`config.mk`:
```
export PLATFORM = ihp-sg13g2
export DESIGN_NAME = ram_rr_scheduler_flat
export DESIGN_NICKNAME = d
export VERILOG_FILES = /design/src/rtl/ram_rr_scheduler_pkg.sv /design/src/rtl/ram_rr_scheduler_if.sv /design/src/rtl/ram_rr_scheduler_rr_pick.sv /design/src/rtl/ram_rr_scheduler.sv /design/src/flat_wrapper.sv
export SDC_FILE = /design/constraint.sdc
export NUM_CORES = 1
export LEC_CHECK = 0
export BUFFER_PORTS_ARGS = -buffer_cell sg13g2_buf_2
export CORE_MARGIN = 25
export CORE_UTILIZATION = 52
export CTS_BUF_LIST = sg13g2_buf_8
export DETAILED_ROUTE_END_ITERATION = 10
export PLACE_DENSITY = 0.88
export SLEW_MARGIN = 20
export SYNTH_ARGS = -nofsm -noshare
export SYNTH_HDL_FRONTEND = slang
export SYNTH_SLANG_ARGS = --single-unit
```
`constraint.sdc`:
```
create_clock -name clock_i -period 2.33 [get_ports clock_i]
set_clock_uncertainty 0.05 [all_clocks]
set_input_delay 0.466 -clock clock_i [delete_from_list [all_inputs] [get_ports clock_i]]
set_output_delay 0.466 -clock clock_i [all_outputs]
set_load 0.01 [all_outputs]
```
`src/rtl/ram_rr_scheduler_pkg.sv`:
```
// State encoding and index helpers shared by the RAM round-robin scheduler and its picker.
package ram_sched_pkg;

    localparam logic [0:0] ST_INIT = 1'b0;
    localparam logic [0:0] ST_RUN  = 1'b1;

    // Index width for n clients, never below one bit.
    function automatic int unsigned idx_width(input int unsigned n);
        int unsigned w;
        w = 1;
        while ((32'd1 << w) < n) begin
            w++;
        end
        return w;
    endfunction

    function automatic int unsigned rr_next(input int unsigned idx, input int unsigned n);
        return (idx + 1) % n;
    endfunction

endpackage

```
`src/rtl/ram_rr_scheduler_if.sv`:
```
// Client-side request/ack/read-return bundle of the RAM round-robin scheduler.
interface ram_rr_scheduler_if #(
    parameter int unsigned G_ADDR_WIDTH  = 4,
    parameter int unsigned G_DATA_WIDTH  = 8,
    parameter int unsigned G_NUM_CLIENTS = 4
);
    logic [G_NUM_CLIENTS-1:0]              req;
    logic [G_NUM_CLIENTS-1:0]              rd_not_write;
    logic [G_NUM_CLIENTS*G_ADDR_WIDTH-1:0] addr;
    logic [G_NUM_CLIENTS*G_DATA_WIDTH-1:0] wrdata;
    logic [G_NUM_CLIENTS-1:0]              ack;
    logic [G_NUM_CLIENTS-1:0]              rddata_valid_c;
    logic [G_DATA_WIDTH-1:0]               rddata_c;

    modport master (
        output req, rd_not_write, addr, wrdata,
        input  ack, rddata_valid_c, rddata_c
    );

    modport slave (
        input  req, rd_not_write, addr, wrdata,
        output ack, rddata_valid_c, rddata_c
    );
endinterface

```
`src/rtl/ram_rr_scheduler_rr_pick.sv`:
```
// Combinational masked round-robin picker: first eligible request at or above the pointer, modulo N.
module rr_pick
    import ram_sched_pkg::*;
#(
    parameter int unsigned N  = 4,
    parameter int unsigned IW = idx_width(N)
) (
    input  logic [N-1:0]  req_i,
    input  logic [N-1:0]  mask_i,
    input  logic [IW-1:0] ptr_i,
    output logic [IW-1:0] win_idx_c_o,
    output logic          win_vld_c_o
);
    logic [N-1:0]  eligible;
    logic [IW-1:0] cand;

    assign eligible = req_i & ~mask_i;

    always_comb begin
        win_idx_c_o = '0;
        win_vld_c_o = 1'b0;
        cand        = '0;
        for (int unsigned k = 0; k < N; k++) begin
            cand = IW'((32'(ptr_i) + k) % N);
            if (!win_vld_c_o && eligible[cand]) begin
                win_idx_c_o = cand;
                win_vld_c_o = 1'b1;
            end
        end
    end
endmodule

```
`src/rtl/ram_rr_scheduler.sv`:
```
// Round-robin scheduler sharing one RAM read/write port pair among N clients.
// Define ARB_RAM_INIT_EN to zero-fill the RAM after reset before requests are accepted.
module ram_rr_scheduler
    import ram_sched_pkg::*;
#(
    parameter int unsigned G_ADDR_WIDTH  = 4,
    parameter int unsigned G_DATA_WIDTH  = 8,
    parameter int unsigned G_NUM_CLIENTS = 4,
    parameter int unsigned G_RD_LATENCY  = 1
) (
    input  logic                    clock_i,
    input  logic                    rst_i,
    output logic                    rst_done_o,
    ram_rr_scheduler_if.slave       cli_if,
    output logic                    rd_en_o,
    output logic                    wr_en_o,
    output logic [G_ADDR_WIDTH-1:0] rd_addr_o,
    output logic [G_ADDR_WIDTH-1:0] wr_addr_o,
    output logic [G_DATA_WIDTH-1:0] wr_data_o,
    input  logic [G_DATA_WIDTH-1:0] rd_data_i
);
    localparam int unsigned AW  = G_ADDR_WIDTH;
    localparam int unsigned DW  = G_DATA_WIDTH;
    localparam int unsigned N   = G_NUM_CLIENTS;
    localparam int unsigned LAT = G_RD_LATENCY;
    localparam int unsigned IW  = idx_width(N);

    logic [0:0]    state_q,   state_d;
    logic [IW-1:0] ptr_q,     ptr_d;
    logic [N-1:0]  ack_q,     ack_d;
    logic          rd_en_q,   rd_en_d;
    logic          wr_en_q,   wr_en_d;
    logic [AW-1:0] rd_addr_q, rd_addr_d;
    logic [AW-1:0] wr_addr_q, wr_addr_d;
    logic [DW-1:0] wr_data_q, wr_data_d;
    logic [IW-1:0] rd_idx_q,  rd_idx_d;
`ifdef ARB_RAM_INIT_EN
    logic [AW:0]   init_cnt_q, init_cnt_d;
`endif

    logic          tag_vld_q [LAT];
    logic [IW-1:0] tag_idx_q [LAT];

    logic [AW-1:0] cl_addr  [N];
    logic [DW-1:0] cl_wdata [N];
    logic [IW-1:0] win_idx;
    logic          win_vld;

    for (genvar g = 0; g < N; g++) begin : g_unpack
        assign cl_addr[g]  = cli_if.addr[g*AW +: AW];
        assign cl_wdata[g] = cli_if.wrdata[g*DW +: DW];
    end

    // The client acked this cycle is masked so its still-high request is not re-granted.
    rr_pick #(.N(N), .IW(IW)) u_pick (
        .req_i       (cli_if.req),
        .mask_i      (ack_q),
        .ptr_i       (ptr_q),
        .win_idx_c_o (win_idx),
        .win_vld_c_o (win_vld)
    );

    always_comb begin
        state_d   = state_q;
        ptr_d     = ptr_q;
        ack_d     = '0;
        rd_en_d   = 1'b0;
        wr_en_d   = 1'b0;
        rd_addr_d = rd_addr_q;
        wr_addr_d = wr_addr_q;
        wr_data_d = wr_data_q;
        rd_idx_d  = rd_idx_q;
`ifdef ARB_RAM_INIT_EN
        init_cnt_d = init_cnt_q;
`endif
        case (state_q)
            ST_INIT: begin
`ifdef ARB_RAM_INIT_EN
                // Counter MSB set means every address has been written.
                if (init_cnt_q[AW]) begin
                    state_d = ST_RUN;
                end else begin
                    wr_en_d    = 1'b1;
                    wr_addr_d  = init_cnt_q[AW-1:0];
                    wr_data_d  = '0;
                    init_cnt_d = init_cnt_q + (AW+1)'(1);
                end
`else
                state_d = ST_RUN;
`endif
            end
            ST_RUN: begin
                if (win_vld) begin
                    ack_d = N'(1) << win_idx;
                    ptr_d = IW'(rr_next(32'(win_idx), N));
                    if (cli_if.rd_not_write[win_idx]) begin
                        rd_en_d   = 1'b1;
                        rd_addr_d = cl_addr[win_idx];
                        rd_idx_d  = win_idx;
                    end else begin
                        wr_en_d   = 1'b1;
                        wr_addr_d = cl_addr[win_idx];
                        wr_data_d = cl_wdata[win_idx];
                    end
                end
            end
        endcase
    end

    always_ff @(posedge clock_i) begin
        if (rst_i) begin
            state_q   <= ST_INIT;
            ptr_q     <= '0;
            ack_q     <= '0;
            rd_en_q   <= 1'b0;
            wr_en_q   <= 1'b0;
            rd_addr_q <= '0;
            wr_addr_q <= '0;
            wr_data_q <= '0;
            rd_idx_q  <= '0;
`ifdef ARB_RAM_INIT_EN
            init_cnt_q <= '0;
`endif
        end else begin
            state_q   <= state_d;
            ptr_q     <= ptr_d;
            ack_q     <= ack_d;
            rd_en_q   <= rd_en_d;
            wr_en_q   <= wr_en_d;
            rd_addr_q <= rd_addr_d;
            wr_addr_q <= wr_addr_d;
            wr_data_q <= wr_data_d;
            rd_idx_q  <= rd_idx_d;
`ifdef ARB_RAM_INIT_EN
            init_cnt_q <= init_cnt_d;
`endif
        end
    end

    // Tag enters one cycle after RD_EN so it emerges exactly when RD_DATA is valid.
    always_ff @(posedge clock_i) begin
        if (rst_i) begin
            for (int unsigned k = 0; k < LAT; k++) begin
                tag_vld_q[k] <= 1'b0;
                tag_idx_q[k] <= '0;
            end
        end else begin
            tag_vld_q[0] <= rd_en_q;
            tag_idx_q[0] <= rd_idx_q;
            for (int unsigned k = 1; k < LAT; k++) begin
                tag_vld_q[k] <= tag_vld_q[k-1];
                tag_idx_q[k] <= tag_idx_q[k-1];
            end
        end
    end

    assign rst_done_o            = (state_q == ST_RUN);
    assign rd_en_o               = rd_en_q;
    assign wr_en_o               = wr_en_q;
    assign rd_addr_o             = rd_addr_q;
    assign wr_addr_o             = wr_addr_q;
    assign wr_data_o             = wr_data_q;
    assign cli_if.ack            = ack_q;
    assign cli_if.rddata_valid_c = tag_vld_q[LAT-1] ? (N'(1) << tag_idx_q[LAT-1]) : '0;
    assign cli_if.rddata_c       = rd_data_i;
endmodule

```
`src/flat_wrapper.sv`:
```
// flat-port wrapper written by rule: the top's interface ports become plain ports
module ram_rr_scheduler_flat import ram_sched_pkg::*;
#(
    parameter int unsigned G_ADDR_WIDTH  = 4,
    parameter int unsigned G_DATA_WIDTH  = 8,
    parameter int unsigned G_NUM_CLIENTS = 4,
    parameter int unsigned G_RD_LATENCY  = 1
)
  (clock_i, rst_i, rst_done_o, rd_en_o, wr_en_o, rd_addr_o, wr_addr_o, wr_data_o, rd_data_i, cli_if_req, cli_if_rd_not_write, cli_if_addr, cli_if_wrdata, cli_if_ack, cli_if_rddata_valid_c, cli_if_rddata_c);
  ram_rr_scheduler_if #(.G_ADDR_WIDTH(G_ADDR_WIDTH), .G_DATA_WIDTH(G_DATA_WIDTH), .G_NUM_CLIENTS(G_NUM_CLIENTS)) cli_if_i ();
  input  logic clock_i;
  input  logic rst_i;
  output logic rst_done_o;
  output logic rd_en_o;
  output logic wr_en_o;
  output logic [G_ADDR_WIDTH-1:0] rd_addr_o;
  output logic [G_ADDR_WIDTH-1:0] wr_addr_o;
  output logic [G_DATA_WIDTH-1:0] wr_data_o;
  input  logic [G_DATA_WIDTH-1:0] rd_data_i;
  input wire logic [$bits(cli_if_i.req)-1:0] cli_if_req;
  input wire logic [$bits(cli_if_i.rd_not_write)-1:0] cli_if_rd_not_write;
  input wire logic [$bits(cli_if_i.addr)-1:0] cli_if_addr;
  input wire logic [$bits(cli_if_i.wrdata)-1:0] cli_if_wrdata;
  output wire logic [$bits(cli_if_i.ack)-1:0] cli_if_ack;
  output wire logic [$bits(cli_if_i.rddata_valid_c)-1:0] cli_if_rddata_valid_c;
  output wire logic [$bits(cli_if_i.rddata_c)-1:0] cli_if_rddata_c;
  assign cli_if_i.req = cli_if_req;
  assign cli_if_i.rd_not_write = cli_if_rd_not_write;
  assign cli_if_i.addr = cli_if_addr;
  assign cli_if_i.wrdata = cli_if_wrdata;
  assign cli_if_ack = cli_if_i.ack;
  assign cli_if_rddata_valid_c = cli_if_i.rddata_valid_c;
  assign cli_if_rddata_c = cli_if_i.rddata_c;
  ram_rr_scheduler #(.G_ADDR_WIDTH(G_ADDR_WIDTH), .G_DATA_WIDTH(G_DATA_WIDTH), .G_NUM_CLIENTS(G_NUM_CLIENTS), .G_RD_LATENCY(G_RD_LATENCY)) u_core (.clock_i(clock_i), .rst_i(rst_i), .rst_done_o(rst_done_o), .cli_if(cli_if_i), .rd_en_o(rd_en_o), .wr_en_o(wr_en_o), .rd_addr_o(rd_addr_o), .wr_addr_o(wr_addr_o), .wr_data_o(wr_data_o), .rd_data_i(rd_data_i));
endmodule
```
`ihp-sg13g2_excerpts/config.mk`:
```
# From ihp-sg13g2/config.mk (excerpt)
# A value set with ?= is a default, which the design's own settings replace.
export DONT_USE_CELLS += \
sg13g2_lgcp_1 \
sg13g2_sighold \
sg13g2_slgcp_1 \
sg13g2_dfrbp_2
export CORE_MARGIN ?= 17.5
export PLACE_DENSITY ?= 0.65
export MIN_ROUTING_LAYER    ?= Metal2
export MAX_ROUTING_LAYER    ?= Metal5
```
`ihp-sg13g2_excerpts/tech.lef`:
```
# From ihp-sg13g2/lef/sg13g2_tech.lef (excerpt)
LAYER Metal2
  TYPE ROUTING ;
  DIRECTION VERTICAL ;
  PITCH 0.48 ;
  WIDTH 0.20 ;
END Metal2
LAYER Metal3
  TYPE ROUTING ;
  DIRECTION HORIZONTAL ;
  PITCH 0.42 ;
  WIDTH 0.20 ;
END Metal3
LAYER Metal4
  TYPE ROUTING ;
  DIRECTION VERTICAL ;
  PITCH 0.48 ;
  WIDTH 0.20 ;
END Metal4
LAYER Metal5
  TYPE ROUTING ;
  DIRECTION HORIZONTAL ;
  PITCH 0.42 ;
  WIDTH 0.20 ;
END Metal5
# From ihp-sg13g2/lef/sg13g2_stdcell.lef (excerpt)
SITE CoreSite
  CLASS CORE ;
  SIZE 0.48 BY 3.78 ;
END CoreSite
```
`ihp-sg13g2_excerpts/setRC.tcl`:
```
# From ihp-sg13g2/setRC.tcl (excerpt)
# Resistance in kohm and capacitance in pF, per um of wire. Final timing uses extracted values instead.
set_layer_rc -layer Metal2 -resistance 2.53519E-03 -capacitance 1.69121E-04
set_layer_rc -layer Metal3 -resistance 1.54329E-03 -capacitance 1.82832E-04
set_layer_rc -layer Metal4 -resistance 6.31424E-04 -capacitance 1.66454E-04
set_layer_rc -layer Metal5 -resistance 6.84051E-04 -capacitance 8.57431E-05
set_wire_rc -signal -resistance 2.07259E-03 -capacitance 1.73072E-04
set_wire_rc -clock -resistance 2.48603E-03 -capacitance 1.44812E-04
```
`ihp-sg13g2_excerpts/cells.lib`:
```
/* Excerpt of the cell library that the flow read, with its values unchanged. Cells: for some kinds
   of gate, the type with the most instances after synthesis (run 1). It also covers part of the
   worst setup path after synthesis (run 1). Delay tables are given for some arcs of that path, cut
   to the rows and columns near its slews and loads. Of an arc's conditions, only those that set its
   delay on the path are kept. Everything else is left out. */
/* ihp-sg13g2/lib/sg13g2_stdcell_typ_1p20V_25C.lib */
library (sg13g2_stdcell_typ_1p20V_25C) {
  delay_model : table_lookup;
  capacitive_load_unit (1,pf);
  leakage_power_unit : "1pW";
  time_unit : "1ns";
  voltage_unit : "1V";
  nom_temperature : 25;
  nom_voltage : 1.2;
  operating_conditions (sg13g2_stdcell_typ_1p20V_25C) {
    process : 1;
    temperature : 25;
    voltage : 1.2;
  }
  lu_table_template (TIMING_DELAY_7x7ds1) {
    variable_1 : input_net_transition;
    variable_2 : total_output_net_capacitance;
  }
  cell (sg13g2_a22oi_1) {
    area : 10.8486;
    pin (Y) {
      direction : "output";
      function : "!((A1*A2)+(B1*B2))";
      timing () {
        related_pin : "A1";
        timing_sense : negative_unate;
        timing_type : combinational;
        when : "(A2 * B1)";
        cell_rise (TIMING_DELAY_7x7ds1) {
          index_1 ("0.0186, 0.0966");
          index_2 ("0.001, 0.0234");
          values ( \
            "0.0540753, 0.18555", \
            "0.082028, 0.218856" \
          );
        }
      }
    }
    pin (A1) {
      direction : "input";
      capacitance : 0.00310361;
    }
    pin (A2) {
      direction : "input";
      capacitance : 0.00309569;
    }
    pin (B1) {
      direction : "input";
      capacitance : 0.00303787;
    }
    pin (B2) {
      direction : "input";
      capacitance : 0.00301539;
    }
  }
  cell (sg13g2_buf_16) {
    area : 45.36;
    pin (X) {
      direction : "output";
      function : "A";
      timing () {
        related_pin : "A";
        timing_sense : positive_unate;
        timing_type : combinational;
        cell_rise (TIMING_DELAY_7x7ds1) {
          index_1 ("0.0186, 0.0966");
          index_2 ("0.001, 0.3744");
          values ( \
            "0.0559696, 0.129942", \
            "0.09361, 0.168776" \
          );
        }
      }
    }
    pin (A) {
      direction : "input";
      capacitance : 0.0170499;
    }
  }
  cell (sg13g2_buf_4) {
    area : 14.5152;
    pin (X) {
      direction : "output";
      function : "A";
      timing () {
        related_pin : "A";
        timing_sense : positive_unate;
        timing_type : combinational;
        cell_rise (TIMING_DELAY_7x7ds1) {
          index_1 ("0.0186, 0.0966, 0.174");
          index_2 ("0.001, 0.0936");
          values ( \
            "0.0708627, 0.146472", \
            "0.112562, 0.189354", \
            "0.142069, 0.221334" \
          );
        }
      }
    }
    pin (A) {
      direction : "input";
      capacitance : 0.00370215;
    }
  }
  cell (sg13g2_dfrbpq_1) {
    area : 48.9888;
    cell_leakage_power : 510.516;
    pin (Q) {
      direction : "output";
      function : "IQ";
    }
    pin (CLK) {
      direction : "input";
      capacitance : 0.00276968;
    }
    pin (D) {
      direction : "input";
      capacitance : 0.00141962;
    }
    pin (RESET_B) {
      direction : "input";
      capacitance : 0.00508666;
    }
    ff (IQ,IQN) {
      clear : "RESET_B'";
      clocked_on : "CLK";
      next_state : "D";
    }
  }
  cell (sg13g2_inv_1) {
    area : 5.4432;
    cell_leakage_power : 63.0032;
    pin (Y) {
      direction : "output";
      function : "!(A)";
    }
    pin (A) {
      direction : "input";
      capacitance : 0.00286745;
    }
  }
  cell (sg13g2_mux2_1) {
    area : 18.144;
    pin (X) {
      direction : "output";
      function : "(!S*A0)+(S*A1)";
      timing () {
        related_pin : "S";
        timing_sense : negative_unate;
        timing_type : combinational;
        when : "(A0 * !A1)";
        cell_fall (TIMING_DELAY_7x7ds1) {
          index_1 ("0.0186, 0.0966");
          index_2 ("0.001, 0.0234, 0.039");
          values ( \
            "0.138607, 0.204684, 0.240811", \
            "0.171992, 0.237997, 0.274246" \
          );
        }
      }
    }
    pin (A0) {
      direction : "input";
      capacitance : 0.00278055;
    }
    pin (A1) {
      direction : "input";
      capacitance : 0.00288461;
    }
    pin (S) {
      direction : "input";
      capacitance : 0.00505031;
    }
  }
  cell (sg13g2_nand2_1) {
    area : 7.2576;
    cell_leakage_power : 81.2456;
    pin (Y) {
      direction : "output";
      function : "!(A*B)";
    }
    pin (A) {
      direction : "input";
      capacitance : 0.00288593;
    }
    pin (B) {
      direction : "input";
      capacitance : 0.00297812;
    }
  }
  cell (sg13g2_nand3_1) {
    area : 9.072;
    pin (Y) {
      direction : "output";
      function : "!(A*B*C)";
      timing () {
        related_pin : "B";
        timing_sense : negative_unate;
        timing_type : combinational;
        cell_fall (TIMING_DELAY_7x7ds1) {
          index_1 ("0.0186, 0.0966");
          index_2 ("0.001, 0.0234");
          values ( \
            "0.0533148, 0.188643", \
            "0.0793009, 0.223065" \
          );
        }
      }
    }
    pin (A) {
      direction : "input";
      capacitance : 0.00287977;
    }
    pin (B) {
      direction : "input";
      capacitance : 0.00300949;
    }
    pin (C) {
      direction : "input";
      capacitance : 0.00297917;
    }
  }
  cell (sg13g2_nor2b_2) {
    area : 12.7008;
    pin (Y) {
      direction : "output";
      function : "!(A+!B_N)";
      timing () {
        related_pin : "B_N";
        timing_sense : positive_unate;
        timing_type : combinational;
        cell_rise (TIMING_DELAY_7x7ds1) {
          index_1 ("0.0186, 0.0966, 0.174");
          index_2 ("0.001, 0.0468");
          values ( \
            "0.0785573, 0.213982", \
            "0.116584, 0.252127", \
            "0.14183, 0.278166" \
          );
        }
      }
    }
    pin (A) {
      direction : "input";
      capacitance : 0.00567165;
    }
    pin (B_N) {
      direction : "input";
      capacitance : 0.00268047;
    }
  }
}
```
== Use of the excerpt's cells after synthesis (run 1) ==
Cells by type
  dfrbpq_1: count 30, total area 1469.7 sq um
  nand2_1: count 15, total area 108.9 sq um
  inv_1: count 14, total area 76.2 sq um
  mux2_1: count 8, total area 145.2 sq um
  nand3_1: count 5, total area 45.4 sq um
  a22oi_1: count 3, total area 32.5 sq um
  buf_4: count 2, total area 29.0 sq um
  buf_16: count 1, total area 45.4 sq um
  nor2b_2: count 1, total area 12.7 sq um
  types not in the excerpt (19): count 96, total area 1241.0 sq um
  total: count 175, total area 3205.9 sq um

== Cell delays on the worst setup path before layout (run 1) ==
OpenSTA, ideal clock, no wires.
Start of the path
  kind: input to register
  arrival at the input port: 0.4660 ns
Arcs
  nor2b_2: pins B_N -> Y, transitions rise -> rise, slew at the input 0.0000 ns, load 0.0147 pF, arc delay 0.1099 ns
  nand3_1: pins B -> Y, transitions rise -> fall, slew at the input 0.0831 ns, load 0.0031 pF, arc delay 0.0883 ns
  a22oi_1: pins A1 -> Y, transitions fall -> rise, slew at the input 0.0577 ns, load 0.0039 pF, arc delay 0.0852 ns
  buf_4: pins A -> X, transitions rise -> rise, slew at the input 0.0754 ns, load 0.0275 pF, arc delay 0.1231 ns
  buf_16: pins A -> X, transitions rise -> rise, slew at the input 0.0462 ns, load 0.0829 pF, arc delay 0.0856 ns
  mux2_1: pins S -> X, transitions rise -> fall, slew at the input 0.0355 ns, load 0.0028 pF, arc delay 0.1512 ns
  mux2_2: pins A1 -> X, transitions fall -> fall, slew at the input 0.0343 ns, load 0.0080 pF, arc delay 0.1373 ns
  nand2b_2: pins B -> Y, transitions fall -> rise, slew at the input 0.0443 ns, load 0.0262 pF, arc delay 0.0671 ns
  mux2_1: pins S -> X, transitions rise -> fall, slew at the input 0.0726 ns, load 0.0014 pF, arc delay 0.1630 ns
At the end point
  data arrival time: 1.4768 ns
  data required time: 2.1583 ns
  slack: 0.6814 ns

==> results.ini, run 1 <==
[placed_design]
postPlaceCellArea_sq_um = 4081
portBuffers = 84
place_hpwl_mm = 6.464
gp_congestion = 0.5405

[sta]
setup_tns_ns = 0
fmax_ghz = 0.5229
final.period_utilization_pct = 82.08
relSlewSlack_pct = 84.54
finalWorstPathRequiredPeriod_ns = 1.912
hold_viol = 0
drv_fanout = 0
worstMarginPinSlew_ns = 0.3877
timing.hold.ws_ns = 0.2204
rsz0062_at_grt = no
report.final.slew_viol_count = 0
finalSetupViolations = 0

[critical_path]
cp_data_required_time_ns = 2.33
r2r_start = u_core.cli_if.ack[2]
end_kind = flop
cp_max_fo = 8
rr_worst_depth = 8
r2r-end = u_core.rd_addr_o[3]
rrSetupSlack_ns = 0.63
worstPathArrival_ns = 1.91
worstSetupPathType = in -> reg
startpoint_type = primary input

[clock_network]
cts_hold_buf = 0
cts_setup_buffers = 0
cts_buffer_depth = 2
htreeDepth = 3
clock_latency_ns = 0.16
root_buffer = buf_8
cts_tree = done
cts_made_buffers = 9
clk_pin_slew_worst_paths_ns = 0.02
ctsResizeCount = 0
cts.sinks = 30

[finish]
design_area_sq_um = 4304
nFillCells = 271
num_antenna_cells = 0
layout.nets = 360
drive_above_1_share_pct = 33.33
area_growth_pct = 34.24

[global_route]
grt_pass1_wl_mm = 11.02
grt.total_usage_pct = 6.409
grt_pass1_vias = 1552
grt_max_degree = 9
antenna_found_initial = 0
grt.overflow.total = 0

[route]
drt_first_pass_iters = 4
metal3_length_mm = 3.224
avgRoutedWirePerCell_um = 25.37
num_vias = 1484
viasPerCell = 5.048
drtAntennaViolNets = 0
wl_metal4_um = 145
drt_wl_total_mm = 7.458
drt_iter0_drc = 118
wl_metal2_mm = 4.088
drcViolationCount = 0

[die]
tap-cell-count = 0
core_area_sq_um = 5879
die_y_um = 128.5
die-area_sq_um = 16520
die_w_um = 128.5
fp-row-count = 20
start_util_pct = 54.54
ios = 101

[yosys]
ys_ff_latch = 30
synth_cells = 175
yosysWarnings = 1
synth_area_sq_um = 3206
yosys.area.top_type = dfrbpq_1
synth_cell_type_count = 28
synth.area.top_cells = dfrbpq_1, mux4_1, mux2_1, nand2_1, nand2b_1
synth.top_cell.area_share_pct = 45.84
syn-mean-instance-area_sq_um = 18.32
synth_ff_type = dfrbpq_1
ys_seq_area_share_pct = 45.84

[worst_hold_path]
whs_path_depth = 1
min_from = u_core.rd_en_o
holdCritPathClass = reg -> reg
whs_endpoint = u_core.tag_vld_q[0]

[power_and_ir_drop]
leakagePower_nw = 128.1
finalPower_mw = 1.544
pwr_density_cell_nw_per_um2 = 358.8
irDropWorstVdd_mv = 3.431

[run_status]
status = completed

[run]
drv_cap = 0

## synth_stat cells (2+ instances only)
library cell / count
dfrbpq_1: 30
nand2_1: 15
inv_1: 14
buf_1: 12
mux4_1: 12
nand2b_1: 11
a21oi_1: 10
nor2b_1: 10
nor2_1: 9
mux2_1: 8
o21ai_1: 8
buf_2: 5
nand3_1: 5
nor4_1: 5
a221oi_1: 3
a22oi_1: 3
and2_1: 2
buf_4: 2
nand2b_2: 2
## stage by stage
stage	utilization, %	setup WS (ns)	std cells
after floorplan	-	0.6814	204
after CTS	73.21	0.4155	294
after global placement	69.41	0.2986	283
final	73.21	0.4175	294
after global routing	73.21	0.3151	294
after detailed placement	69.41	0.2472	283
## layout make-up
type	instances	area, sq um	area share, %
Sequential cell	30	1470	34.15
Inverter	15	83.46	1.939
Multi-Input combinational cell	109	1439	33.43
Clock inverter	2	10.89	0.2530
Clock buffer	9	212.3	4.933
Tie cell	30	217.7	5.059
Timing Repair Buffer	99	870.9	20.24
## sequential cells by signal, indices dropped and copies added (netlist names)
| name | flops |
|---|---|
| u_core.cli_if.ack | 4 |
| u_core.ptr_q | 2 |
| u_core.rd_addr_o | 4 |
| u_core.rd_en_o | 1 |
| u_core.rd_idx_q | 2 |
| u_core.rst_done_o | 1 |
| u_core.tag_idx_q | 2 |
| u_core.tag_vld_q | 1 |
| u_core.wr_addr_o | 4 |
| u_core.wr_data_o | 8 |
| u_core.wr_en_o | 1 |
## critical path, stage by stage
cell and delay (ns):
buf_2 0.05, nor2b_2 0.14, nand3_1 0.10, a22oi_1 0.24, buf_1 0.39, mux4_1 0.32
nand2_1 0.06, inv_1 0.04, mux2_1 0.10
## where the power goes
group / total (mW) / switching, mW / internal [mW]
Sequential: 0.786 / 0.0173 / 0.769
Clock: 0.424 / 0.139 / 0.285
Combinational: 0.334 / 0.145 / 0.189
## kinds of logic (layout without fill, tap and decap cells)
| kind of cell | Yosys count | count (layout) | synth area share, % |
|---|---|---|---|
| buf+inv | 35 | 125 | 9.055 |
| flops | 30 | 30 | 45.84 |
| other cells | 1 | 30 | 0.2264 |
| mux | 21 | 21 | 19.41 |
| xor+xnor | 1 | 1 | 0.4528 |
| compound gates | 25 | 25 | 7.863 |
| simple gates | 62 | 62 | 17.15 |
## worst max path at each step
stage	slack (ns)	start	to
final	0.42	cli_if_req[2]	u_core.rd_addr_o[3]
after global routing	0.32	cli_if_req[2]	u_core.rd_addr_o[3]
after CTS	0.42	cli_if_req[2]	u_core.rd_addr_o[3]
after detailed placement	0.25	cli_if_req[2]	u_core.rd_addr_o[3]
after global placement	0.30	cli_if_req[2]	u_core.rd_addr_o[3]
after floorplan	0.68	cli_if_req[2]	u_core.rd_addr_o[0]
## per-layer routing
| layer | GRT usage (%) | share of wire [%] | up-vias |
|---|---|---|---|
| Metal3 | 9.892 | 43 | 24 |
| Metal4 | 0.05765 | 1.9 | 0 |
| Metal5 | 0 | 0 | - |
| Metal1 | - | - | 844 |
| Metal2 | 16.43 | 55 | 616 |
## placed cells by master, fill, tap and decap left out, drive strengths merged
cell and instances:
dfrbpq 30, o21ai 8, nand2 15, nand2b 13
nor2b 11, mux4 12, tiehi 30, a221oi 3
xor2 1, and2 2, buf 108, a21o 1
a21oi 10, nor2 9, inv 17, nand3b 1
nand3 5, a22oi 3, nor4 5, and3 1
mux2 9
No activity file was read; power rests on OpenSTA's default activity.
==> run 2: changes to the inputs <==
Settings changed: CORE_UTILIZATION 52 to 44, PLACE_DENSITY 0.88 to 0.79.
Clock period 2.33 ns to 1.6 ns, I/O delays scaled along.
==> results.ini, run 2 (synthesized netlist as in run 1, its figures left out) <==
[critical_path]
cp_top_family = buffers and inverters
end_kind = flop
cp_data_required_time_ns = 1.58
cp_max_fo = 7
startpoint_type = primary input
path_buf_inv = 4
crit_slowest_cell = mux2_1
worstPathArrival_ns = 1.52
cpPeakStageDelay_ns = 0.18
cp_cell_sequence = buf_2 > nor2b_2 > nand3_1 > a22oi_1 > buf_8 > mux2_1 > a22oi_1 > buf_8 > buf_2 > nand2_1 > a21oi_1
worstSetupPathType = in -> reg
r2r-end = u_core.wr_data_o[5]
r2r_start = u_core.cli_if.ack[0]
rrSetupSlack_ns = 0.11
rr_worst_depth = 10

[finish]
multi_input_area_sq_um = 1446
regArea_sq_um = 1470
area_growth_pct = 41.03
final_common_cell = buf_2
num_antenna_cells = 0
nFillCells = 361
layout.nets = 373
largest_reg_flops = 8
drive_above_1_share_pct = 36.48
post-route-util_pct = 64.36
final_cell_mix = buf_2, dfrbpq_1, tiehi

[global_route]
grt_pass1_wl_mm = 10.88
grt.metal4_usage_pct = 0
grt.total_usage_pct = 5.797
grt_use_metal2_pct = 15.17
busiest_layer = Metal2
grt_max_degree = 9
grt_pass1_vias = 1574
grt.overflow.total = 0
use_metal3_pct = 8.776
antenna_found_initial = 0

[power_and_ir_drop]
pwr_density_cell_nw_per_um2 = 514.5
leakagePower_nw = 187.9
irDropWorstVdd_mv = 5.138
finalPower_mw = 2.326

[clock_network]
clk_pin_slew_worst_paths_ns = 0.02
clock_latency_ns = 0.16
cts_hold_buf = 0
cts_buffer_depth = 2
cts.sinks = 30
cts_made_buffers = 9
cts_tree = done
htreeDepth = 3
root_buffer = buf_8

[sta]
worstMarginPinSlew_ns = 0.2321
rsz0062_at_grt = yes
drv_fanout = 0
hold_viol = 0
final.period_utilization_pct = 95.88
relSlewSlack_pct = 90.74
report.final.slew_viol_count = 0
finalWorstPathRequiredPeriod_ns = 1.534
fmax_ghz = 0.6519
finalSetupViolations = 0
setup_tns_ns = 0

[die]
tap-cell-count = 0
core_area_sq_um = 7025
die_y_um = 135.4
ios = 101
die_w_um = 135.4
start_util_pct = 45.64
die-area_sq_um = 18320
fp-row-count = 22

[route]
drt_first_pass_iters = 4
avgRoutedWirePerCell_um = 25.18
drcViolationCount = 0
viasPerCell = 5.033
drt_wl_total_mm = 7.730
num_vias = 1545
drt_iter0_drc = 79
drtAntennaViolNets = 0

[worst_hold_path]
whs_endpoint = u_core.tag_idx_q[0][1]
holdCritPathClass = reg -> reg
min_from = u_core.rd_idx_q[1]
whs_path_depth = 2

[placed_design]
portBuffers = 84
place_hpwl_mm = 6.481
gp_congestion = 0.5660

[run]
drv_cap = 0

[run_status]
status = completed

-- run 2: cell count changes in the layout (fill, tap and decap cells not counted) --
cell | before | now
buf_2 | 84 | 91
nor2b_1 | 10 | 9
nor2b_2 | 1 | 2
buf_8 | 9 | 13
nor2_1 | 9 | 8
nor2_2 | 0 | 1
buf_16 | 0 | 1
buf_1 | 15 | 16
-- run 2: how the worst max path moves through the flow --
stage / start / end / slack [ns] / depth (start not counted)
CTS: cli_if_req[2] / u_core.wr_data_o[5] / 0.08 / 11
global placement: cli_if_req[2] / u_core.wr_data_o[2] / -0.03 / 11
global route: cli_if_req[2] / u_core.wr_data_o[5] / -0.04 / 12
floorplan: cli_if_req[2] / u_core.rd_addr_o[0] / 0.1 / 9
finish: cli_if_req[2] / u_core.wr_data_o[5] / 0.07 / 11
detailed placement: cli_if_req[2] / u_core.wr_data_o[5] / -0.08 / 11
-- run 2: routing by layer --
layer   part of all wire (%)  vias to the layer above  wire length [um]
Metal2                    55                      660              4285
Metal1                     -                      871                 -
Metal3                    43                       14              3343
Metal4                   1.3                        0               101
Metal5                     0                        -                 0
-- run 2: repair_timing --
item | 4_1_cts | 5_1_grt
setup endpoints to repair | 0 | 13
setup buffers | 0 | 1
resized for setup | 0 | 4
-- run 2: worst min-delay path: stages, from the launching register on --
cell and delay, ns:
dfrbpq_1 0.16, inv_1 0.04, nor2_1 0.03
-- run 2: cell type report --
class | count | area share, %
clock buffers | 9 | 4.695
clock inverters | 2 | 0.2408
repair buffers | 112 | 23.92
tie cells | 30 | 4.815
flip-flops and latches | 30 | 32.50
multi-input cells | 109 | 31.98
inverters | 15 | 1.846
-- run 2: through the flow --
step           cells  hold WS [ns]  area, sq um  worst slack, ns
5_1_grt          307        0.2415         4521         -0.03699
3_5_place_dp     295        0.2192         4280         -0.07732
6_report         307        0.2227         4521          0.06599
3_3_place_gp     295        0.2149         4280         -0.02897
2_1_floorplan    204        0.2038         3417          0.09743
4_1_cts          306        0.2264         4503          0.07802
-- run 2: where the power goes --
group | switching (mW) | internal, mW | total, mW
registers | 0.0238 | 1.12 | 1.14
logic | 0.225 | 0.336 | 0.561
clock network | 0.207 | 0.415 | 0.622
